--- src/rtl/reg_seq_pkg.sv ---
// -----------------------------------------------------------------------------
// reg_seq_pkg
//   Shared definitions for the register-file bulk-access sequencer:
//   default geometry of the register file, the command mode encoding and
//   the sequencer state encoding.
// -----------------------------------------------------------------------------
package reg_seq_pkg;

    // Default register-file geometry.
    localparam int DEF_ADDR_W   = 5;
    localparam int DEF_DATA_W   = 32;
    localparam int DEF_NUM_REGS = 32;

    // Command mode, sampled together with start.
    localparam logic MODE_DUMP = 1'b0;
    localparam logic MODE_FILL = 1'b1;

    // Sequencer states.
    typedef enum logic [2:0] {
        ST_IDLE,
        ST_FILL,
        ST_RD,
        ST_WAIT,
        ST_DONE
    } state_t;

endpackage : reg_seq_pkg

--- src/rtl/reg_addr_seq.sv ---
// -----------------------------------------------------------------------------
// reg_addr_seq
//   Address counter for the sequencer. It is cleared at command launch,
//   advanced one register per step and reports when it sits on the last
//   register. It saturates at the last register and never wraps.
//
// Ports
//   clk    in   rising-edge clock
//   reset  in   asynchronous active-low reset, clears the address
//   clear  in   load address 0 (takes priority over step)
//   step   in   advance to the next register
//   addr   out  current register address
//   last   out  1 when addr is the last register of the walk
// -----------------------------------------------------------------------------
module reg_addr_seq
    import reg_seq_pkg::*;
#(
    parameter int ADDR_W   = DEF_ADDR_W,
    parameter int NUM_REGS = DEF_NUM_REGS
) (
    input  logic              clk,
    input  logic              reset,
    input  logic              clear,
    input  logic              step,
    output logic [ADDR_W-1:0] addr,
    output logic              last
);

    localparam logic [ADDR_W-1:0] LAST_ADDR = ADDR_W'(NUM_REGS - 1);

    // NOTE: state is updated with non-blocking assignments so every flop
    // samples pre-edge values, independent of process evaluation order.
    always_ff @(posedge clk or negedge reset) begin
        if (!reset) begin
            addr <= '0;
        end else if (clear) begin
            addr <= '0;
        end else if (step && !last) begin
            addr <= addr + 1'b1;
        end
    end

    assign last = (addr == LAST_ADDR);

endmodule : reg_addr_seq

--- src/rtl/reg_file_sequencer.sv ---
// -----------------------------------------------------------------------------
// reg_file_sequencer
//   Bulk-access master for the register file. FILL writes every register
//   with a base value (optionally plus its address); DUMP reads every
//   register and streams {addr,data} over a valid/ready port. While busy=1
//   the top-level mux hands this block the file's ports.
//
// Ports
//   clk          in   rising-edge clock
//   reset        in   asynchronous active-low reset
//   start        in   command strobe, honoured only in IDLE
//   mode         in   with start: 0 = DUMP, 1 = FILL
//   fill_inc     in   with start: 1 = write fill_base+addr, 0 = fill_base
//   fill_base    in   with start: fill value
//   abort        in   synchronous cancel, any state -> IDLE, no done
//   busy         out  1 in every state except IDLE
//   done         out  one-cycle pulse on command completion
//   rf_r_addr    out  file read address (combinational read)
//   rf_r_data    in   file read data
//   rf_w_addr    out  file write address
//   rf_w_data    out  file write data
//   rf_write_en  out  file write enable, 1 only while filling
//   out_valid    out  dump word valid
//   out_ready    in   dump word accepted when valid & ready
//   out_addr     out  register index of out_data
//   out_data     out  register contents
// -----------------------------------------------------------------------------
module reg_file_sequencer
    import reg_seq_pkg::*;
#(
    parameter int ADDR_W   = DEF_ADDR_W,
    parameter int DATA_W   = DEF_DATA_W,
    parameter int NUM_REGS = DEF_NUM_REGS
) (
    input  logic              clk,
    input  logic              reset,
    input  logic              start,
    input  logic              mode,
    input  logic              fill_inc,
    input  logic [DATA_W-1:0] fill_base,
    input  logic              abort,
    output logic              busy,
    output logic              done,
    output logic [ADDR_W-1:0] rf_r_addr,
    input  logic [DATA_W-1:0] rf_r_data,
    output logic [ADDR_W-1:0] rf_w_addr,
    output logic [DATA_W-1:0] rf_w_data,
    output logic              rf_write_en,
    output logic              out_valid,
    input  logic              out_ready,
    output logic [ADDR_W-1:0] out_addr,
    output logic [DATA_W-1:0] out_data
);

    state_t            state;
    state_t            state_next;
    logic [ADDR_W-1:0] addr;
    logic              addr_last;
    logic              addr_clear;
    logic              addr_step;
    logic              cmd_load;
    logic              capture;
    logic [DATA_W-1:0] base_q;
    logic              inc_q;

    reg_addr_seq #(
        .ADDR_W   (ADDR_W),
        .NUM_REGS (NUM_REGS)
    ) u_addr_seq (
        .clk   (clk),
        .reset (reset),
        .clear (addr_clear),
        .step  (addr_step),
        .addr  (addr),
        .last  (addr_last)
    );

    // -------------------------------------------------------------------------
    // Next-state logic. abort overrides everything, including a start seen
    // in IDLE, and suppresses every side effect of the cycle.
    // -------------------------------------------------------------------------
    // NOTE: every signal written here gets a default first, so no path
    // leaves it unassigned and no latch is inferred.
    always_comb begin
        state_next = state;
        addr_clear = 1'b0;
        addr_step  = 1'b0;
        cmd_load   = 1'b0;
        capture    = 1'b0;

        if (abort) begin
            state_next = ST_IDLE;
        end else begin
            unique case (state)
                ST_IDLE: begin
                    if (start) begin
                        cmd_load   = 1'b1;
                        addr_clear = 1'b1;
                        state_next = (mode == MODE_FILL) ? ST_FILL : ST_RD;
                    end
                end
                ST_FILL: begin
                    if (addr_last) begin
                        state_next = ST_DONE;
                    end else begin
                        addr_step = 1'b1;
                    end
                end
                ST_RD: begin
                    capture    = 1'b1;
                    state_next = ST_WAIT;
                end
                ST_WAIT: begin
                    if (out_ready) begin
                        if (addr_last) begin
                            state_next = ST_DONE;
                        end else begin
                            addr_step  = 1'b1;
                            state_next = ST_RD;
                        end
                    end
                end
                ST_DONE: begin
                    state_next = ST_IDLE;
                end
                default: begin
                    state_next = ST_IDLE;
                end
            endcase
        end
    end

    always_ff @(posedge clk or negedge reset) begin
        if (!reset) begin
            state <= ST_IDLE;
        end else begin
            state <= state_next;
        end
    end

    // Command operands and the dump output word. These are cleared on reset
    // as well because every output, including out_addr/out_data and the
    // write data derived from base/inc, must read 0 while reset is held.
    // NOTE: datapath registers are reset here only because their values are
    // directly visible on outputs during reset, not for functional safety.
    always_ff @(posedge clk or negedge reset) begin
        if (!reset) begin
            base_q   <= '0;
            inc_q    <= 1'b0;
            out_addr <= '0;
            out_data <= '0;
        end else begin
            if (cmd_load) begin
                base_q <= fill_base;
                inc_q  <= fill_inc;
            end
            if (capture) begin
                out_addr <= addr;
                out_data <= rf_r_data;
            end
        end
    end

    // out_valid is exactly "in WAIT": abort or reset drop it with the state.
    assign busy        = (state != ST_IDLE);
    assign done        = (state == ST_DONE);
    assign out_valid   = (state == ST_WAIT);
    assign rf_write_en = (state == ST_FILL);
    assign rf_r_addr   = addr;
    assign rf_w_addr   = addr;
    assign rf_w_data   = base_q + (inc_q ? DATA_W'(addr) : '0);

endmodule : reg_file_sequencer

--- config.mk ---
export PLATFORM = asap7
export DESIGN_NAME = reg_file_sequencer
export DESIGN_NICKNAME = d
export VERILOG_FILES = /design/src/rtl/reg_seq_pkg.sv /design/src/rtl/reg_addr_seq.sv /design/src/rtl/reg_file_sequencer.sv
export SDC_FILE = /design/constraint.sdc
export NUM_CORES = 1
export LEC_CHECK = 0
export ABC_CLOCK_PERIOD_IN_PS = 585
export BUFFER_PORTS_ARGS = -buffer_cell BUFx2_ASAP7_75t_R
export CELL_PAD_IN_SITES_DETAIL_PLACEMENT = 1
export CELL_PAD_IN_SITES_GLOBAL_PLACEMENT = 2
export CORE_ASPECT_RATIO = 1.25
export CORE_UTILIZATION = 36
export CORNER = TC
export DETAILED_ROUTE_END_ITERATION = 16
export PLACE_DENSITY = 0.95
export RECOVER_POWER = 50
export SLEW_MARGIN = 10
export SYNTH_ARGS = -nofsm -noshare
export SYNTH_HDL_FRONTEND = slang
export SYNTH_SLANG_ARGS = --single-unit
--- constraint.sdc ---
# times in ps, capacitances in fF
create_clock -name clk -period 585 [get_ports clk]
set_input_delay 58.5 -clock clk [delete_from_list [all_inputs] [get_ports clk]]
set_output_delay 58.5 -clock clk [all_outputs]
set_load 0.5 [all_outputs]
--- asap7_excerpts/config.mk ---
# Some lines of asap7/config.mk
# The design's config.mk overrides what is set with ?=.
export DONT_USE_CELLS          = *x1p*_ASAP7* *xp*_ASAP7*
export DONT_USE_CELLS          += SDF* ICG*
export IO_PLACER_H             ?= M4
export IO_PLACER_V             ?= M5
export MIN_ROUTING_LAYER       ?= M2
export MIN_CLK_ROUTING_LAYER   ?= M4
export MAX_ROUTING_LAYER       ?= M7
--- asap7_excerpts/tech.lef ---
# Some lines of asap7/lef/asap7_tech_1x_201209.lef
LAYER M2
  TYPE ROUTING ;
  DIRECTION HORIZONTAL ;
  WIDTH 0.018 ;
  PITCH 0.045 0.036 ;
END M2
LAYER M3
  TYPE ROUTING ;
  DIRECTION VERTICAL ;
  PITCH 0.036 ;
  WIDTH 0.018 ;
END M3
LAYER M4
  TYPE ROUTING ;
  DIRECTION HORIZONTAL ;
  PITCH 0.048 ;
  WIDTH 0.024 ;
END M4
LAYER M5
  TYPE ROUTING ;
  DIRECTION VERTICAL ;
  PITCH 0.048 ;
  WIDTH 0.024 ;
END M5
LAYER M6
  TYPE ROUTING ;
  DIRECTION HORIZONTAL ;
  PITCH 0.064 ;
  WIDTH 0.032 ;
END M6
LAYER M7
  TYPE ROUTING ;
  DIRECTION VERTICAL ;
  PITCH 0.064 ;
  WIDTH 0.032 ;
  TYPE ROUTING ;
  DIRECTION VERTICAL ;
END M7
# Some lines of asap7/lef/asap7sc7p5t_28_R_1x_220121a.lef
SITE asap7sc7p5t
  CLASS CORE ;
  SIZE 0.054 BY 0.270 ;
END asap7sc7p5t
--- asap7_excerpts/setRC.tcl ---
# Some lines of asap7/setRC.tcl
# Resistance in kohm and capacitance in fF, per um of wire. Final timing uses extracted values instead.
set_layer_rc -layer M2 -resistance 4.62311E-02 -capacitance 1.84542E-01
set_layer_rc -layer M3 -resistance 3.63251E-02 -capacitance 1.53955E-01
set_layer_rc -layer M4 -resistance 2.03083E-02 -capacitance 1.89434E-01
set_layer_rc -layer M5 -resistance 1.93005E-02 -capacitance 1.71593E-01
set_layer_rc -layer M6 -resistance 1.18619E-02 -capacitance 1.76146E-01
set_layer_rc -layer M7 -resistance 1.25311E-02 -capacitance 1.47030E-01
set_wire_rc -signal -resistance 3.23151E-02 -capacitance 1.73323E-01
set_wire_rc -clock -resistance 5.13971E-02 -capacitance 1.44549E-01
--- asap7_excerpts/cells.lib ---
/* Parts of the Liberty data used for synthesis and timing (excerpt, values as in the source).
   Cells: for some kinds of gate, the type with the most instances after synthesis of the first run.
   Some cells of the worst setup path after synthesis of the first run are included. Some of that
   path's arcs have their delay table, with only the index points near the path's slews and loads.
   Of an arc's conditions, only those that set its delay on the path are kept. The other tables are
   samples, cut to their first index points. Units and nominal conditions, the same in each file,
   are given once. Everything else is left out. */
/* asap7/lib/NLDM/asap7sc7p5t_AO_RVT_TT_nldm_211120.lib.gz */
library (asap7sc7p5t_AO_RVT_TT_nldm_211120) {
  delay_model : table_lookup;
  capacitive_load_unit (1,ff);
  leakage_power_unit : "1pW";
  time_unit : "1ps";
  voltage_unit : "1V";
  input_threshold_pct_fall : 50;
  input_threshold_pct_rise : 50;
  nom_temperature : 25;
  nom_voltage : 0.7;
  output_threshold_pct_fall : 50;
  output_threshold_pct_rise : 50;
  slew_lower_threshold_pct_fall : 10;
  slew_lower_threshold_pct_rise : 10;
  slew_upper_threshold_pct_fall : 90;
  slew_upper_threshold_pct_rise : 90;
  operating_conditions (PVT_0P7V_25C) {
    process : 1;
    temperature : 25;
    voltage : 0.7;
  }
  power_lut_template (power_template_7x7_x1) {
    variable_1 : input_transition_time;
    variable_2 : total_output_net_capacitance;
  }
  cell (AO21x1_ASAP7_75t_R) {
    area : 0.08748;
    leakage_power () {
      value : 121.333;
    }
    pin (Y) {
      direction : output;
      function : "(A1 * A2) + (B)";
      max_capacitance : 46.08;
      internal_power () {
        related_pin : "B";
        when : "(!A1 * !A2)";
        rise_power (power_template_7x7_x1) {
          index_1 ("5, 10, 20");
          index_2 ("0.72, 1.44, 2.88");
          values ( \
            "0.101072, 0.105126, 0.108445", \
            "0.096912, 0.100737, 0.104178", \
            "0.092836, 0.0960597, 0.100402" \
          );
        }
      }
    }
    pin (A1) {
      direction : input;
      capacitance : 0.556025;
    }
    pin (A2) {
      direction : input;
      capacitance : 0.57002;
    }
    pin (B) {
      direction : input;
      capacitance : 0.570737;
    }
  }
}
/* asap7/lib/NLDM/asap7sc7p5t_INVBUF_RVT_TT_nldm_220122.lib.gz */
library (asap7sc7p5t_INVBUF_RVT_TT_nldm_211120) {
  lu_table_template (delay_template_7x7_x1) {
    variable_1 : input_net_transition;
    variable_2 : total_output_net_capacitance;
  }
  cell (BUFx2_ASAP7_75t_R) {
    area : 0.0729;
    leakage_power () {
      value : 136.426;
    }
    pin (Y) {
      direction : output;
      function : "A";
      max_capacitance : 92.16;
    }
    pin (A) {
      direction : input;
      capacitance : 0.534279;
    }
  }
  cell (BUFx6f_ASAP7_75t_R) {
    area : 0.1458;
    pin (Y) {
      direction : output;
      function : "A";
      max_capacitance : 184.32;
      timing () {
        related_pin : "A";
        timing_sense : positive_unate;
        timing_type : combinational;
        cell_fall (delay_template_7x7_x1) {
          index_1 ("10, 20, 40");
          index_2 ("2.88, 5.76");
          values ( \
            "17.6858, 19.9362", \
            "21.2604, 23.4789", \
            "27.2737, 29.6023" \
          );
        }
      }
    }
    pin (A) {
      direction : input;
      capacitance : 1.20287;
    }
  }
  cell (INVx1_ASAP7_75t_R) {
    area : 0.04374;
    leakage_power () {
      value : 51.1588;
    }
    pin (Y) {
      direction : output;
      function : "!A";
      max_capacitance : 46.08;
      timing () {
        related_pin : "A";
        timing_sense : negative_unate;
        timing_type : combinational;
        cell_fall (delay_template_7x7_x1) {
          index_1 ("20, 40, 80");
          index_2 ("1.44, 2.88, 5.76");
          values ( \
            "13.3743, 18.4017, 27.697", \
            "17.8226, 24.5832, 35.049", \
            "23.7179, 33.1966, 47.1425" \
          );
        }
      }
    }
    pin (A) {
      direction : input;
      capacitance : 0.619928;
    }
  }
}
/* asap7/lib/NLDM/asap7sc7p5t_OA_RVT_TT_nldm_211120.lib.gz */
library (asap7sc7p5t_OA_RVT_TT_nldm_211120) {
  lu_table_template (delay_template_7x7_x1) {
    variable_1 : input_net_transition;
    variable_2 : total_output_net_capacitance;
  }
  cell (OA21x2_ASAP7_75t_R) {
    area : 0.10206;
    pin (Y) {
      direction : output;
      function : "(A1 * B) + (A2 * B)";
      max_capacitance : 92.16;
      timing () {
        related_pin : "A2";
        timing_sense : positive_unate;
        timing_type : combinational;
        cell_fall (delay_template_7x7_x1) {
          index_1 ("20, 40");
          index_2 ("1.44, 2.88");
          values ( \
            "28.2634, 31.7266", \
            "34.282, 37.7652" \
          );
        }
      }
    }
    pin (A1) {
      direction : input;
      capacitance : 0.554684;
    }
    pin (A2) {
      direction : input;
      capacitance : 0.584891;
    }
    pin (B) {
      direction : input;
      capacitance : 0.572654;
    }
  }
}
/* asap7/lib/NLDM/asap7sc7p5t_SEQ_RVT_TT_nldm_220123.lib */
library (asap7sc7p5t_SEQ_RVT_TT_nldm_220123) {
  lu_table_template (delay_template_7x7) {
    variable_1 : input_net_transition;
    variable_2 : total_output_net_capacitance;
  }
  power_lut_template (passive_power_template_7x1) {
    variable_1 : input_transition_time;
  }
  cell (DFFASRHQNx1_ASAP7_75t_R) {
    area : 0.37908;
    leakage_power () {
      value : 288.555;
    }
    pin (QN) {
      direction : output;
      function : "IQN";
      max_capacitance : 46.08;
      timing () {
        related_pin : "CLK";
        timing_sense : non_unate;
        timing_type : rising_edge;
        cell_fall (delay_template_7x7) {
          index_1 ("5, 10, 20");
          index_2 ("0.72, 1.44");
          values ( \
            "52.3163, 58.133", \
            "54.0278, 59.8579", \
            "57.3852, 63.2169" \
          );
        }
      }
    }
    pin (CLK) {
      direction : input;
      capacitance : 0.462899;
      internal_power () {
        when : "(!D * !RESETN * !SETN * !QN)";
        rise_power (passive_power_template_7x1) {
          index_1 ("5, 10");
          values ( \
            "0.267014, 0.264108" \
          );
        }
      }
    }
    pin (D) {
      direction : input;
      capacitance : 0.561679;
    }
    pin (RESETN) {
      direction : input;
      capacitance : 0.73979;
    }
    pin (SETN) {
      direction : input;
      capacitance : 1.07945;
    }
    ff (IQN,IQNN) {
      clear : "!SETN";
      clocked_on : "CLK";
      next_state : "!D";
      preset : "!RESETN";
    }
  }
}
/* asap7/lib/NLDM/asap7sc7p5t_SIMPLE_RVT_TT_nldm_211120.lib.gz */
library (asap7sc7p5t_SIMPLE_RVT_TT_nldm_211120) {
  lu_table_template (delay_template_7x7_x1) {
    variable_1 : input_net_transition;
    variable_2 : total_output_net_capacitance;
  }
  cell (MAJx2_ASAP7_75t_R) {
    area : 0.13122;
    pin (Y) {
      direction : output;
      function : "(A * B) + (A * C) + (B * C)";
      max_capacitance : 92.16;
      timing () {
        related_pin : "C";
        timing_sense : positive_unate;
        timing_type : combinational;
        when : "(!A * B)";
        cell_fall (delay_template_7x7_x1) {
          index_1 ("5, 10, 20");
          index_2 ("5.76, 11.52, 23.04");
          values ( \
            "36.5086, 46.7065, 65.8418", \
            "38.1369, 48.3379, 67.4714", \
            "41.0159, 51.2183, 70.3566" \
          );
        }
      }
    }
    pin (A) {
      direction : input;
      capacitance : 0.597618;
    }
    pin (B) {
      direction : input;
      capacitance : 1.12771;
    }
    pin (C) {
      direction : input;
      capacitance : 0.95901;
    }
  }
  cell (NOR2x1_ASAP7_75t_R) {
    area : 0.08748;
    leakage_power () {
      value : 82.0628;
    }
    pin (Y) {
      direction : output;
      function : "(!A * !B)";
      max_capacitance : 46.08;
    }
    pin (A) {
      direction : input;
      capacitance : 1.00136;
    }
    pin (B) {
      direction : input;
      capacitance : 1.01718;
    }
  }
  cell (OR5x1_ASAP7_75t_R) {
    area : 0.11664;
    pin (Y) {
      direction : output;
      function : "(A) + (B) + (C) + (D) + (E)";
      max_capacitance : 46.08;
      timing () {
        related_pin : "E";
        timing_sense : positive_unate;
        timing_type : combinational;
        cell_fall (delay_template_7x7_x1) {
          index_1 ("10, 20, 40");
          index_2 ("0.72, 1.44");
          values ( \
            "46.5301, 51.051", \
            "48.4148, 52.9409", \
            "51.6454, 56.1852" \
          );
        }
      }
    }
    pin (A) {
      direction : input;
      capacitance : 0.516661;
    }
    pin (B) {
      direction : input;
      capacitance : 0.469667;
    }
    pin (C) {
      direction : input;
      capacitance : 0.468006;
    }
    pin (D) {
      direction : input;
      capacitance : 0.468636;
    }
    pin (E) {
      direction : input;
      capacitance : 0.505944;
    }
  }
  cell (XOR2x2_ASAP7_75t_R) {
    area : 0.16038;
    pin (Y) {
      direction : output;
      function : "(A * !B) + (!A * B)";
      max_capacitance : 92.16;
      timing () {
        related_pin : "B";
        timing_sense : negative_unate;
        timing_type : combinational;
        when : "A";
        cell_rise (delay_template_7x7_x1) {
          index_1 ("10, 20, 40");
          index_2 ("1.44, 2.88");
          values ( \
            "34.2749, 38.0655", \
            "37.7394, 41.5295", \
            "43.6157, 47.4716" \
          );
        }
      }
    }
    pin (A) {
      direction : input;
      capacitance : 0.920837;
    }
    pin (B) {
      direction : input;
      capacitance : 0.972031;
    }
  }
}
Yosys cells after proc, flatten, opt, wreduce, memory -nomap -nowiden:

Index checks and enable logic that the tools add are counted.

* register bits after elaboration: 78
* input port bits: 71
* output and inout port bits: 83
* word-level logic and storage cells: 41

* add/sub/neg operators: 2
* equal/unequal tests: 8
* multiplexer cells: 19
* reductions and logical operators: 6

Operator list (count)
* adder 32 x 5 -> 32 bit: 1
* 2-to-1 mux 3 bit: 5
* 2-to-1 mux 5 bit: 3
* case mux 3 bit (4 select lines): 1
* 2-to-1 mux 1 bit: 8
* equality test 3 x 2 -> 1 bit, second input constant: 2
* inequality test 3 x 2 -> 1 bit, second input constant: 2
* adder 5 x 1 -> 5 bit, second input constant: 1
* equality test 5 bit, second input constant: 1
* equality test 3 x 1 -> 1 bit, second input constant: 1
* equality test 3 bit, second input constant: 1
* logical NOT 3 bit: 1
* inequality test 3 bit, second input constant: 1
* AND reduction 3 bit: 1
* nonzero test 3 bit: 1
* 2-to-1 mux 2 bit: 1
* case mux 1 bit (2 select lines): 1
* nonzero test 2 bit: 1
* logical AND 1 bit: 1
* logical NOT 1 bit: 1

Depth between registers and ports, before layout:

Gate-level depths: netlist of the first run.

* depth after elaboration: 8
* mapped depth: 9
* depth with buffers taken out: 8

By module:

From an unflattened synthesis of the first run, not the netlist that was laid out.

* cells, all modules: 470
* area total of the unflattened synthesis: 64.648 um^2

By module, submodules not included
* reg_file_sequencer: instances 1, cells each 439, area each 60.390 um^2, seq. area each 27.673 um^2
* reg_addr_seq: instances 1, cells each 31, area each 4.257 um^2, seq. area each 1.895 um^2

Worst setup path after synthesis of the first run:

Ideal clock, no wire load.

* kind: register -> output
* from: register u_addr_seq.addr[0]
* to: output port rf_w_data[14]
* data arrival time: 361.8 ps
* data required time: 526.5 ps
* setup slack: 164.7 ps
* stages on the path, launching flop included: 10
* buffers on the path: 1
* path through: DFFASRHQNx1 > BUFx6f > OR3x2 > FAx1 > INVx1 > OA21x2 > OA222x2 > MAJx2 > OR5x1 > XOR2x2

* word-level cells in the longest chain between the ends: 2

Ends and longest elaborated chain
* start, declared: line reg_addr_seq.sv:25 `output logic [ADDR_W-1:0] addr,`
* start signal, assigned: line reg_addr_seq.sv:39 `addr <= addr + 1'b1;`
* 2-to-1 mux 5 bit: line reg_file_sequencer.sv:171 `assign rf_w_data = base_q + (inc_q ? DATA_W'(addr) : '0);`
* adder 32 x 5 -> 32 bit: line reg_file_sequencer.sv:171
* end, declared: line reg_file_sequencer.sv:47 `output logic [DATA_W-1:0] rf_w_data,`

Every way passes these cells.

Worst setup path in the final report of the first run:

* from: register inc_q
* to: output port rf_w_data[14]

* word-level cells in the longest chain between the ends: 2

Ends and longest elaborated chain
* start, declared: line reg_file_sequencer.sv:64 `logic inc_q;`
* start signal, assigned: line reg_file_sequencer.sv:155 `inc_q <= fill_inc;`
* 2-to-1 mux 5 bit: line reg_file_sequencer.sv:171
* adder 32 x 5 -> 32 bit: line reg_file_sequencer.sv:171

Every way passes these cells.

The excerpt's cells in the synthesized netlist of the first run:

Instances and area
* DFFASRHQNx1: count 78, total area 29.568 um^2
* AO21x1: count 69, total area 6.036 um^2
* NOR2x1: count 69, total area 6.036 um^2
* INVx1: count 53, total area 2.318 um^2
* BUFx2: count 29, total area 2.114 um^2
* XOR2x2: count 22, total area 3.528 um^2
* OA21x2: count 7, total area 0.714 um^2
* OR5x1: count 4, total area 0.467 um^2
* BUFx6f: count 3, total area 0.437 um^2
* MAJx2: count 2, total area 0.262 um^2
* types not in the excerpt (22): count 107, total area 11.256 um^2
* all cells: count 443, total area 62.738 um^2

Slew, load and delay along the worst setup path after synthesis of the first run:

Ideal clock, no wire load.

* kind: register -> output
* clock arrival at the launching flip-flop: 0.0 ps

Arc by arc
* DFFASRHQNx1: pins CLK->QN, transitions rise->fall, input transition 0.0 ps, output load 1.20 fF, arc delay 54.5 ps, output arrival 54.5 ps
* BUFx6f: pins A->Y, transitions fall->fall, input transition 25.6 ps, output load 5.68 fF, arc delay 25.1 ps, output arrival 79.6 ps
* OR3x2: pins B->Y, transitions fall->fall, input transition 11.6 ps, output load 3.04 fF, arc delay 40.3 ps, output arrival 119.9 ps
* FAx1: pins B->CON, transitions fall->rise, input transition 20.2 ps, output load 1.56 fF, arc delay 32.1 ps, output arrival 152.0 ps
* INVx1: pins A->Y, transitions rise->fall, input transition 51.9 ps, output load 1.67 fF, arc delay 20.8 ps, output arrival 172.8 ps
* OA21x2: pins A2->Y, transitions fall->fall, input transition 23.1 ps, output load 0.54 fF, arc delay 27.0 ps, output arrival 199.9 ps
* OA222x2: pins C1->Y, transitions fall->fall, input transition 8.5 ps, output load 1.93 fF, arc delay 33.9 ps, output arrival 233.8 ps
* MAJx2: pins C->Y, transitions fall->fall, input transition 15.3 ps, output load 6.90 fF, arc delay 41.7 ps, output arrival 275.5 ps
* OR5x1: pins E->Y, transitions fall->fall, input transition 30.5 ps, output load 0.96 fF, arc delay 51.6 ps, output arrival 327.1 ps
* XOR2x2: pins B->Y, transitions fall->rise, input transition 18.3 ps, output load 0.50 fF, arc delay 34.7 ps, output arrival 361.8 ps

* data arrival time: 361.8 ps
* data required time: 526.5 ps
* setup slack: 164.7 ps

==> summary.txt, run 1 <==
Run status
  • Outcome: finished, violations left
  • Failing checks: slew limit

STA
  • Count of final setup violators: 0
  • Slew at the pin closest to its max-slew limit: 327.2 ps
  • Slew margin rel.: -0.02240
  • Maximum clock frequency: 1.821 GHz
  • Post-layout min period: 549.0 ps
  • Final worst path period share: 0.9385
  • Slew Limit Fails: 39
  • Fin Setup TNS: 0 ps
  • RSZ-0062 raised after global routing: false
  • Fin Hold WS: 11.64 ps
  • Final number of hold-violating endpoints: 0
  • Skew final: 3.955 ps

Drt
  • WL M3: 728 µm
  • Total number of vias: 4704
  • WL final: 1519 µm
  • Antenna Nets Post-Route: 0
  • Starting DRT DRC Count: 100
  • Avg Vias per Cell: 6.133
  • Initial DRT Pass Iterations: 3
  • M2 Wirelength: 568 µm
  • Remaining DRCs: 0
  • Drt wl/cell: 1.980 µm
  • Routed M4 length: 155 µm

Clocking
  • Clk pin slew, worst setup/hold paths: 25 ps
  • H-tree depth: 3
  • CTS Buf Count: 9
  • Resized cells post-CTS: 0
  • Post-CTS Setup Bufs: 0
  • Clk buf depth: 2
  • CTS Hold Bufs: 0
  • Skew-Pair Late Insertion Delay: 63 ps
  • CTS tree: done
  • CTS root buffer: BUFx4
  • Clock sink count: 78

Finish
  • Diodes inserted: 0
  • Layout Nets: 726
  • Final non-filler cell total: 767
  • Most frequent cells in the layout: BUFx2, DFFASRHQNx1, TIEHIx1, NOR2x1, AO21x1
  • P&R area growth vs syn: 27.31%
  • Most common cell after layout, fill and taps aside: BUFx2
  • Fin area: 79.87 µm²
  • Share of layout cells above drive strength 1: 0.3566

Floorplanning
  • I/O pin cnt: 154
  • # rows: 54
  • Chip height: 16.76 µm
  • Die area: 231.4 µm²
  • Core area: 171.6 µm²
  • Initial Util: 0.3655
  • Die Span X: 13.81 µm

Synth
  • Post-synthesis cell count: 443
  • Netlist Area Pre-Place: 62.74 µm²
  • Syn_area_per_cell: 0.1416 µm²
  • Post-synthesis register bit count: 78
  • Ys Warns: 1
  • Library cells used by synthesis: 32
  • Sequential area share after synthesis: 0.4713
  • Synth top area share: 0.4713
  • Post-synth top area cell: DFFASRHQNx1
  • Area contributors post-synth: DFFASRHQNx1, AO21x1, NOR2x1, XOR2x2, OR3x1
  • Post-synth top flop: DFFASRHQNx1
  • Asr flop ratio synth: 1.000

Power and ir drop
  • Sequential Power Share: 0.446
  • Pint: 419.3 µW
  • Sw frac: 0.3329
  • Leakage: 0.05089 µW
  • Combinational share of power: 0.381
  • Sw power: 209.2 µW
  • Clock power share: 0.173
  • Peak VDD IR: 1619 µV
  • Pwr Total: 628.6 µW
  • PD cells: 7870 mW/mm²

Flow run
  • Max-cap violation count: 0

Critical path
  • Crit-path cells: OR3x2 -> FAx1 -> INVx1 -> OA21x2 -> OA222x2 -> MAJx2 -> OR5x1 -> XOR2x2 -> BUFx2
  • CP max FO: 10
  • Worst EP arrival: 491 ps
  • Crit path buffers/inverters: 2
  • CP max stage delay: 93 ps
  • Type of element capturing the critical path: output port
  • Worst reg2reg setup slack: 187 ps
  • CP Launch Type: flip-flop
  • Critical path class: reg -> out
  • CP top delay family: simple AND/OR/NAND/NOR gates
  • WP data required: 527 ps
  • Slowest-stage cell, CP: DFFASRHQNx1

GRT
  • Total GRT Usage: 0.08040
  • Vias in the first global route: 4635
  • GR peak layer: M2
  • First-pass GRT wire length: 2409 µm
  • M4 GRT Util: 0.03398
  • Total congestion overflow: 0
  • M3 Usage GRT: 0.1585
  • M2 GRT Util: 0.1723
  • Largest net degree at the start of global routing: 75

Placement
  • Post-placement cell count: 751
  • Placed cell areas: 78.09 µm²
  • PortBufs: 153
  • DPL Wire Length: 1174 µm
  • GP Congestion: 0.5718

Hold path
  • Hold crit path type: in -> reg
==> logic make-up after synthesis <==
family | share of synthesized area
buffers and inverters | 0.07901
AND/OR/NAND/NOR | 0.2196
other | 0.0006972
AO/OA/AOI/OAI | 0.1376
XOR/XNOR | 0.08436
flip-flops | 0.4713
adder cells (fa/ha/maj) | 0.007437
==> power groups by stage <==
| stage | logic, µW | registers (µW) | clock network [µW] |
|---|---|---|---|
| 3_3_place_gp | 238 | 283 | 0 |
| 3_5_place_dp | 241 | 285 | 0 |
| 4_1_cts | 243 | 281 | 112 |
| 2_1_floorplan | 167 | 267 | 0 |
| 5_1_grt | 255 | 285 | 116 |
| 6_report | 240 | 280 | 109 |
==> state kept, by name, indices dropped and copies added, names as in the netlist <==
signal and flops:
base_q 32, out_data 32, out_addr 5, u_addr_seq.addr 5
state 3, inc_q 1
==> synth_stat cells (3+ instances only) <==
library cell / n
OR3x1: 27
OA21x2: 7
AND2x2: 6
AND3x1: 10
NAND2x1: 9
INVx1: 53
XNOR2x2: 11
OA211x2: 3
AO21x1: 69
OAI21x1: 4
XOR2x2: 22
BUFx2: 29
DFFASRHQNx1: 78
NOR2x1: 69
OR4x1: 16
OR5x1: 4
BUFx6f: 3
OR2x2: 7
==> routing by layer <==
layer	share of wire	vias up
M1	-	1777
M2	0.37	2589
M3	0.48	271
M4	0.10	67
M5	0.043	0
M6	0	0
M7	0	-
==> worst reg2reg max path, delay by kind of cell (launching register included) <==
kind / cells / stage delay [ps]
flip-flops: 1 / 93
buffers and inverters: 2 / 185
AO/OA/AOI/OAI: 1 / 64
AND/OR/NAND/NOR: 1 / 53
==> final timing paths <==
check                         startpoint            endpoint  cells after the start
min reg2reg                  out_addr[0]         out_addr[0]                      2
max reg2reg                     state[1]  u_addr_seq.addr[3]                      4
max in group asynchronous          reset          base_q[15]                      2
max                                inc_q       rf_w_data[14]                      9
min in group asynchronous          reset        out_data[10]                      1
min                        fill_base[18]          base_q[18]                      2
==> metrics by stage <==
step	worst slack [ps]	util
2_1_floorplan	164.7	-
3_3_place_gp	120.5	0.4550
3_5_place_dp	111.7	0.4550
4_1_cts	36.34	0.4659
5_1_grt	22.90	0.4653
6_report	35.96	0.4653
==> layout make-up <==
type / count / area [µm²]
clock inverter: 3 / 0.2916
inverter: 53 / 2.318
clock buffer: 13 / 1.575
multi-input combinational: 278 / 28.17
tie: 78 / 3.412
fill: 1192 / 91.77
sequential: 78 / 29.57
timing repair buffer: 156 / 11.39
tap: 108 / 3.149
Power figures use the tool's default switching activity.
==> inputs of run 2 (changes only) <==
- BUFFER_PORTS_ARGS: -buffer_cell BUFx2_ASAP7_75t_R -> -buffer_cell BUFx4_ASAP7_75t_R
==> run 2 against run 1 <==
  * The run still ends with slew limit unresolved
  * Power up 7.4%
  * Maximum frequency is 1.2% lower
  * Clock-buffer cell count did not move
  * Hold slack better by 6.4 ps
  * Flip-flop and latch count is the same
  * Final area increased by 5.8%
  * Global-route usage grew 0.25 points
  * Clock skew increased by 0.81 ps
  * Highest routed layer unchanged
==> summary.txt, run 2 (same netlist as run 1, synthesis figures left out) <==
Floorplanning
  • Core area: 171.6 µm² (unchanged)
  • Die area: 231.4 µm² (unchanged)
  • Initial Util: 0.3655 (unchanged)
  • Die Span X: 13.81 µm (unchanged)
  • # rows: 54 (unchanged)
  • Chip height: 16.76 µm (unchanged)
  • I/O pin cnt: 154 (unchanged)

Critical path
  • CP Launch Type: flip-flop
  • Crit path launch: inc_q
  • Type of element capturing the critical path: output port
  • Reg2reg start: state[1]
  • Worst EP arrival: 497 ps (+7 ps)
  • WP data required: 527 ps (about the same)
  • CP max FO: 10 (unchanged)
  • R2R cell count: 4 (unchanged)
  • Worst reg2reg setup slack: 238 ps (+52 ps)
  • Critical R2R Capture: base_q[3]
  • Slowest-stage cell, CP: DFFASRHQNx1
  • CP max stage delay: 92 ps (about the same)
  • Crit-path cells: OR3x2 -> FAx1 -> INVx1 -> OA21x2 -> OA222x2 -> MAJx2 -> OR5x1 -> XOR2x2 -> BUFx4
  • Critical path class: reg -> out

Clocking
  • H-tree depth: 3 (unchanged)
  • CTS Hold Bufs: 0 (unchanged)
  • CTS root buffer: BUFx4
  • CTS tree: done
  • Clk buf depth: 2 (unchanged)
  • Post-CTS Setup Bufs: 0 (unchanged)
  • Resized cells post-CTS: 0 (unchanged)
  • Skew-Pair Late Insertion Delay: 65 ps (about the same)
  • CTS Buf Count: 9 (unchanged)
  • Clk pin slew, worst setup/hold paths: 26 ps (about the same)
  • Clock sink count: 78 (unchanged)

GRT
  • First-pass GRT wire length: 2462 µm (+2.2%)
  • Total congestion overflow: 0 (unchanged)
  • Vias in the first global route: 4671 (+0.78%)
  • Total GRT Usage: 0.08294 (+0.002538)
  • Largest net degree at the start of global routing: 79 (+5.3%)

Power and ir drop
  • PD cells: 7989 mW/mm² (+1.5%)
  • Leakage: 0.05967 µW (+17%)
  • Peak VDD IR: 1658 µV (+2.4%)
  • Clock power share: 0.169 (-0.004)
  • Pint: 464.9 µW (+11%)
  • Pwr Total: 675.3 µW (+7.4%)
  • Sequential Power Share: 0.416 (-0.030)
  • Sw power: 210.3 µW (+0.50%)
  • Sw frac: 0.3114 (-0.02149)
  • Combinational share of power: 0.415 (+0.034)

Finish
  • P&R area growth vs syn: 34.72%
  • Most common cell after layout, fill and taps aside: BUFx4
  • Diodes inserted: 0 (unchanged)
  • Most frequent cells in the layout: BUFx4, DFFASRHQNx1, TIEHIx1, NOR2x1, AO21x1
  • Top Registers: base_q: 32 flops, out_data: 32 flops
  • Layout Nets: 727 (+0.14%)
  • Share of layout cells above drive strength 1: 0.3576 (+0.0009748)

STA
  • Final number of hold-violating endpoints: 0 (unchanged)
  • Post-layout min period: 555.9 ps (+6.836 ps)
  • Fin Setup TNS: 0 ps (unchanged)
  • Final worst slack: 29.12 ps (-6.836 ps)
  • Maximum clock frequency: 1.799 GHz (-1.2%)
  • Slew Limit Fails: 79 (+100%)
  • Slew margin rel.: -0.1372 (-0.1148)
  • Skew final: 4.770 ps (+0.8149 ps)
  • Slew at the pin closest to its max-slew limit: 363.9 ps (+36.72 ps)
  • Final worst path period share: 0.9502 (+0.01169)
  • RSZ-0062 raised after global routing: false
  • Count of final setup violators: 0 (unchanged)

Drt
  • Drt wl/cell: 2.033 µm (+2.6%)
  • Initial DRT Pass Iterations: 4 (+1)
  • Antenna Nets Post-Route: 0 (unchanged)
  • Routed M4 length: 167 µm (+7.7%)
  • Total number of vias: 4707 (+0.064%)
  • Avg Vias per Cell: 6.129 (about the same)
  • WL M3: 773 µm (+6.2%)
  • Starting DRT DRC Count: 162 (+62%)
  • Remaining DRCs: 0 (unchanged)
  • M2 Wirelength: 558 µm (-1.8%)
  • WL final: 1561 µm (+2.8%)

Placement
  • GP Congestion: 0.5711 (-0.12%)
  • PortBufs: 153 (unchanged)
  • DPL Wire Length: 1214 µm (+3.4%)
  • Dpl ws: 107.1 ps (-4.621 ps)

Run status
  • Outcome: finished, violations left
  • Failing checks: slew limit

Hold path
  • Worst hold stages: 2 (unchanged)
  • Hold crit path type: in -> reg
  • Hold EP: base_q[29]
  • Hold Startpoint: fill_base[29]

Flow run
  • Max-cap violation count: 0 (unchanged)
==> run 2: changes by cell type in the layout (fill, tap and decap cells not counted) <==
cell	change
BUFx4	+152
INVx6	-1
BUFx2	-155
INVx4	+1
BUFx10	+1
BUFx3	+3
==> run 2: how the worst max path moves through the flow <==
stage | slack (ps) | to | depth (start not counted)
global placement | 114 | rf_w_data[14] | 9
finish | 29 | rf_w_data[14] | 9
CTS | 30 | rf_w_data[14] | 9
detailed placement | 107 | rf_w_data[14] | 9
floorplan | 165 | rf_w_data[14] | 9
global route | 12 | rf_w_data[14] | 9
==> run 2: critical path, delay by kind of cell, from the launching register on <==
| family | cells | cell delay [ps] |
|---|---|---|
| simple gates | 2 | 110 |
| flops | 1 | 92 |
| fa+ha+maj | 2 | 81 |
| compound gates | 2 | 64 |
| buf+inv | 2 | 47 |
| xor+xnor | 1 | 36 |
==> run 2: area by class of cell <==
type / instances / area [µm²]
multi-input cells: 278 / 28.17
fillers: 1178 / 87.12
clock buffers: 13 / 1.706
clock inverters: 3 / 0.2624
flip-flops and latches: 78 / 29.57
well taps: 108 / 3.149
tie cells: 78 / 3.412
repair buffers: 157 / 15.94
inverters: 53 / 2.318
==> run 2: per-stage QoR <==
stage	instance area (µm²)	hold slack, ps	std cells	util
2_1_floorplan	66.11	37.34	520	-
3_3_place_gp	82.58	72.53	752	0.4811
3_5_place_dp	82.58	72.70	752	0.4811
4_1_cts	84.55	16.03	768	0.4926
5_1_grt	84.52	13.26	768	0.4924
6_report	84.52	18.01	768	0.4924
==> run 2: power by group through the flow <==
stage / clock network [µW] / registers [µW] / logic [µW]
2_1_floorplan: 0 / 267 / 167
3_3_place_gp: 0 / 283 / 278
3_5_place_dp: 0 / 286 / 282
4_1_cts: 117 / 281 / 283
5_1_grt: 121 / 286 / 295
6_report: 114 / 281 / 280
==> run 2: layer usage <==
metal / global-route usage / up-vias / share of wire
M3: 0.1706 / 265 / 0.50
M2: 0.1698 / 2601 / 0.36
M1: - / 1779 / -
M7: 0 / - / 0
M6: 0 / 0 / 0
M4: 0.03942 / 62 / 0.11
M5: 0.02635 / 0 / 0.039
==> inputs of run 3 (changes only) <==
- ABC_CLOCK_PERIOD_IN_PS: 585 -> 580
- CORE_UTILIZATION: 36 -> 33
- PLACE_DENSITY: 0.95 -> 0.93
- clock period: 585 -> 580 ps (I/O delays scaled with it)
==> run 3 against run 2 <==
  * The run still ends with slew limit unresolved
  * Via count is 0.15% higher
  * Flip-flop and latch count stayed put
  * Sequential power hardly changed
  * Clock skew is 0.29 ps lower
  * Clock-buffer cell count stayed put
  * Global-route usage is 0.55 points lower
  * Final cell count is 0.13% lower
  * Hold slack better by 0.38 ps
  * Combinational power hardly changed
  * Sequential share of layout area is 0.13 points higher
  * Clock power is 9.6% lower
  * Critical endpoint unchanged
  * Largest cell class unchanged
==> summary.txt, run 3 (same netlist as run 1, synthesis figures left out) <==
STA
  • Final worst path period share: 0.9476
  • RSZ-0062 raised after global routing: false
  • Slew Limit Fails: 79 (unchanged)
  • Slew at the pin closest to its max-slew limit: 356.3 ps (-7.621 ps)
  • Fin Setup TNS: 0 ps (unchanged)
  • Post-layout min period: 549.6 ps
  • Skew final: 4.476 ps (-0.2933 ps)
  • Count of final setup violators: 0 (unchanged)
  • Maximum clock frequency: 1.819 GHz
  • Slew margin rel.: -0.1133 (+0.02381)
  • Final number of hold-violating endpoints: 0 (unchanged)

Power and ir drop
  • Leakage: 0.05919 µW (-0.80%)
  • PD cells: 7945 mW/mm² (-0.56%)
  • Peak VDD IR: 1528 µV (-7.8%)

Drt
  • Total number of vias: 4714 (+0.15%)
  • Avg Vias per Cell: 6.146 (+0.28%)
  • Initial DRT Pass Iterations: 3 (-1)
  • Starting DRT DRC Count: 78 (-52%)
  • Remaining DRCs: 0 (unchanged)
  • Drt wl/cell: 2.020 µm (-0.64%)
  • Antenna Nets Post-Route: 0 (unchanged)
  • WL final: 1549 µm (-0.77%)

GRT
  • Total GRT Usage: 0.07739 (-0.005546)
  • Vias in the first global route: 4679 (+0.17%)
  • First-pass GRT wire length: 2474 µm (+0.49%)
  • Largest net degree at the start of global routing: 79 (unchanged)
  • Total congestion overflow: 0 (unchanged)

Floorplanning
  • I/O pin cnt: 154 (unchanged)
  • Die Span X: 14.33 µm (+3.8%)
  • Chip height: 17.42 µm (+3.9%)
  • # rows: 56 (+3.7%)
  • Die area: 249.6 µm² (+7.9%)
  • Initial Util: 0.3385 (-0.02703)
  • Core area: 185.3 µm² (+8.0%)

Clocking
  • CTS root buffer: BUFx4
  • Resized cells post-CTS: 0 (unchanged)
  • Clock sink count: 78 (unchanged)
  • CTS tree: done
  • CTS Buf Count: 9 (unchanged)
  • Post-CTS Setup Bufs: 0 (unchanged)
  • Skew-Pair Late Insertion Delay: 64 ps (about the same)
  • Clk pin slew, worst setup/hold paths: 25 ps (about the same)
  • CTS Hold Bufs: 0 (unchanged)
  • Clk buf depth: 2 (unchanged)
  • H-tree depth: 3 (unchanged)

Run status
  • Failing checks: slew limit
  • Outcome: finished, violations left

Placement
  • GP Congestion: 0.5542 (-3.0%)
  • PortBufs: 153 (unchanged)
  • DPL Wire Length: 1182 µm (-2.6%)

Critical path
  • Critical path class: reg -> out
  • WP data required: 522 ps (-4 ps)
  • Type of element capturing the critical path: output port
  • CP max FO: 10 (unchanged)
  • Worst EP arrival: 492 ps (-6 ps)
  • CP Launch Type: flip-flop

Finish
  • Footprint of the multi-input gates: 28.17 µm² (unchanged)
  • Top Registers: base_q: 32 flops, out_data: 32 flops
  • Fillers: 1216 (+3.2%)
  • Register area: 29.57 µm² (unchanged)
  • Diodes inserted: 0 (unchanged)
  • Share of layout cells above drive strength 1: 0.3527 (-0.004904)
  • Most frequent cells in the layout: BUFx4, DFFASRHQNx1, TIEHIx1, NOR2x1, AO21x1
  • Most common cell after layout, fill and taps aside: BUFx4
  • Layout Utilization: 0.4544 (-0.03807)
  • Layout Nets: 725 (-0.28%)
  • P&R area growth vs syn: 34.23%

Hold path
  • Hold crit path type: in -> reg

Flow run
  • Max-cap violation count: 0 (unchanged)
-- run 3: cell types whose count changed in the layout (fill, tap and decap cells not counted) --
cell,delta
BUFx3,-4
BUFx6f,+2
BUFx2,+1
BUFx8,-1
INVx3,-1
INVx4,-1
INVx5,-1
-- run 3: layout make-up --
class                   count  share of cell area
flip-flops and latches     78              0.3511
tie cells                  78             0.04051
multi-input cells         278              0.3345
well taps                 112             0.03878
repair buffers            155              0.1885
clock buffers              13             0.01904
inverters                  53             0.02753
-- run 3: metal layers --
metal  vias up  track usage  wire length, µm
M4          59      0.03385              165
M7           -            0                0
M6           0            0                0
M3         293       0.1465              720
M1        1772            -                -
M5           0      0.02629               56
M2        2590       0.1746              607
-- run 3: power breakdown --
| group | switching [µW] | leakage, µW | internal, µW |
|---|---|---|---|
| clock network | 52.0 | 0.00206 | 51.2 |
| logic | 93.2 | 0.0438 | 190 |
| registers | 61.3 | 0.0133 | 222 |
| total | 207 | 0.0592 | 462 |
-- run 3: critical path: stages, from the launching register on --
cell	delay, ps
DFFASRHQNx1	92
OR3x2	55
FAx1	34
INVx1	23
OA21x2	28
OA222x2	35
MAJx2	45
OR5x1	54
XOR2x2	35
BUFx4	23
-- run 3: path summary, 6_finish.rpt --
path | start | endpoint | slack [ps] | cells after the start
hold / removal | fill_base[19] | base_q[19] | 18 | 2
max in group asynchronous | reset | base_q[12] | 443 | 1
setup / recovery | inc_q | rf_w_data[14] | 30 | 9
min in group asynchronous | reset | out_data[7] | 66 | 1
setup reg to reg | state[1] | out_data[30] | 221 | 6
hold reg to reg | out_addr[3] | out_addr[3] | 72 | 2
-- run 3: stage by stage --
stage               worst slack [ps]  instance area, µm²  total power, µW  hold slack [ps]  std cells
floorplan                      160.2               66.11            437.9            36.84        520
global placement               107.9               82.64            567.3            72.92        754
detailed placement             102.6               82.64            573.0            72.46        754
CTS                            27.97               84.24            675.8            15.65        767
global route                   11.83               84.21            697.6            12.25        767
finish                         30.38               84.21            669.1            18.40        767
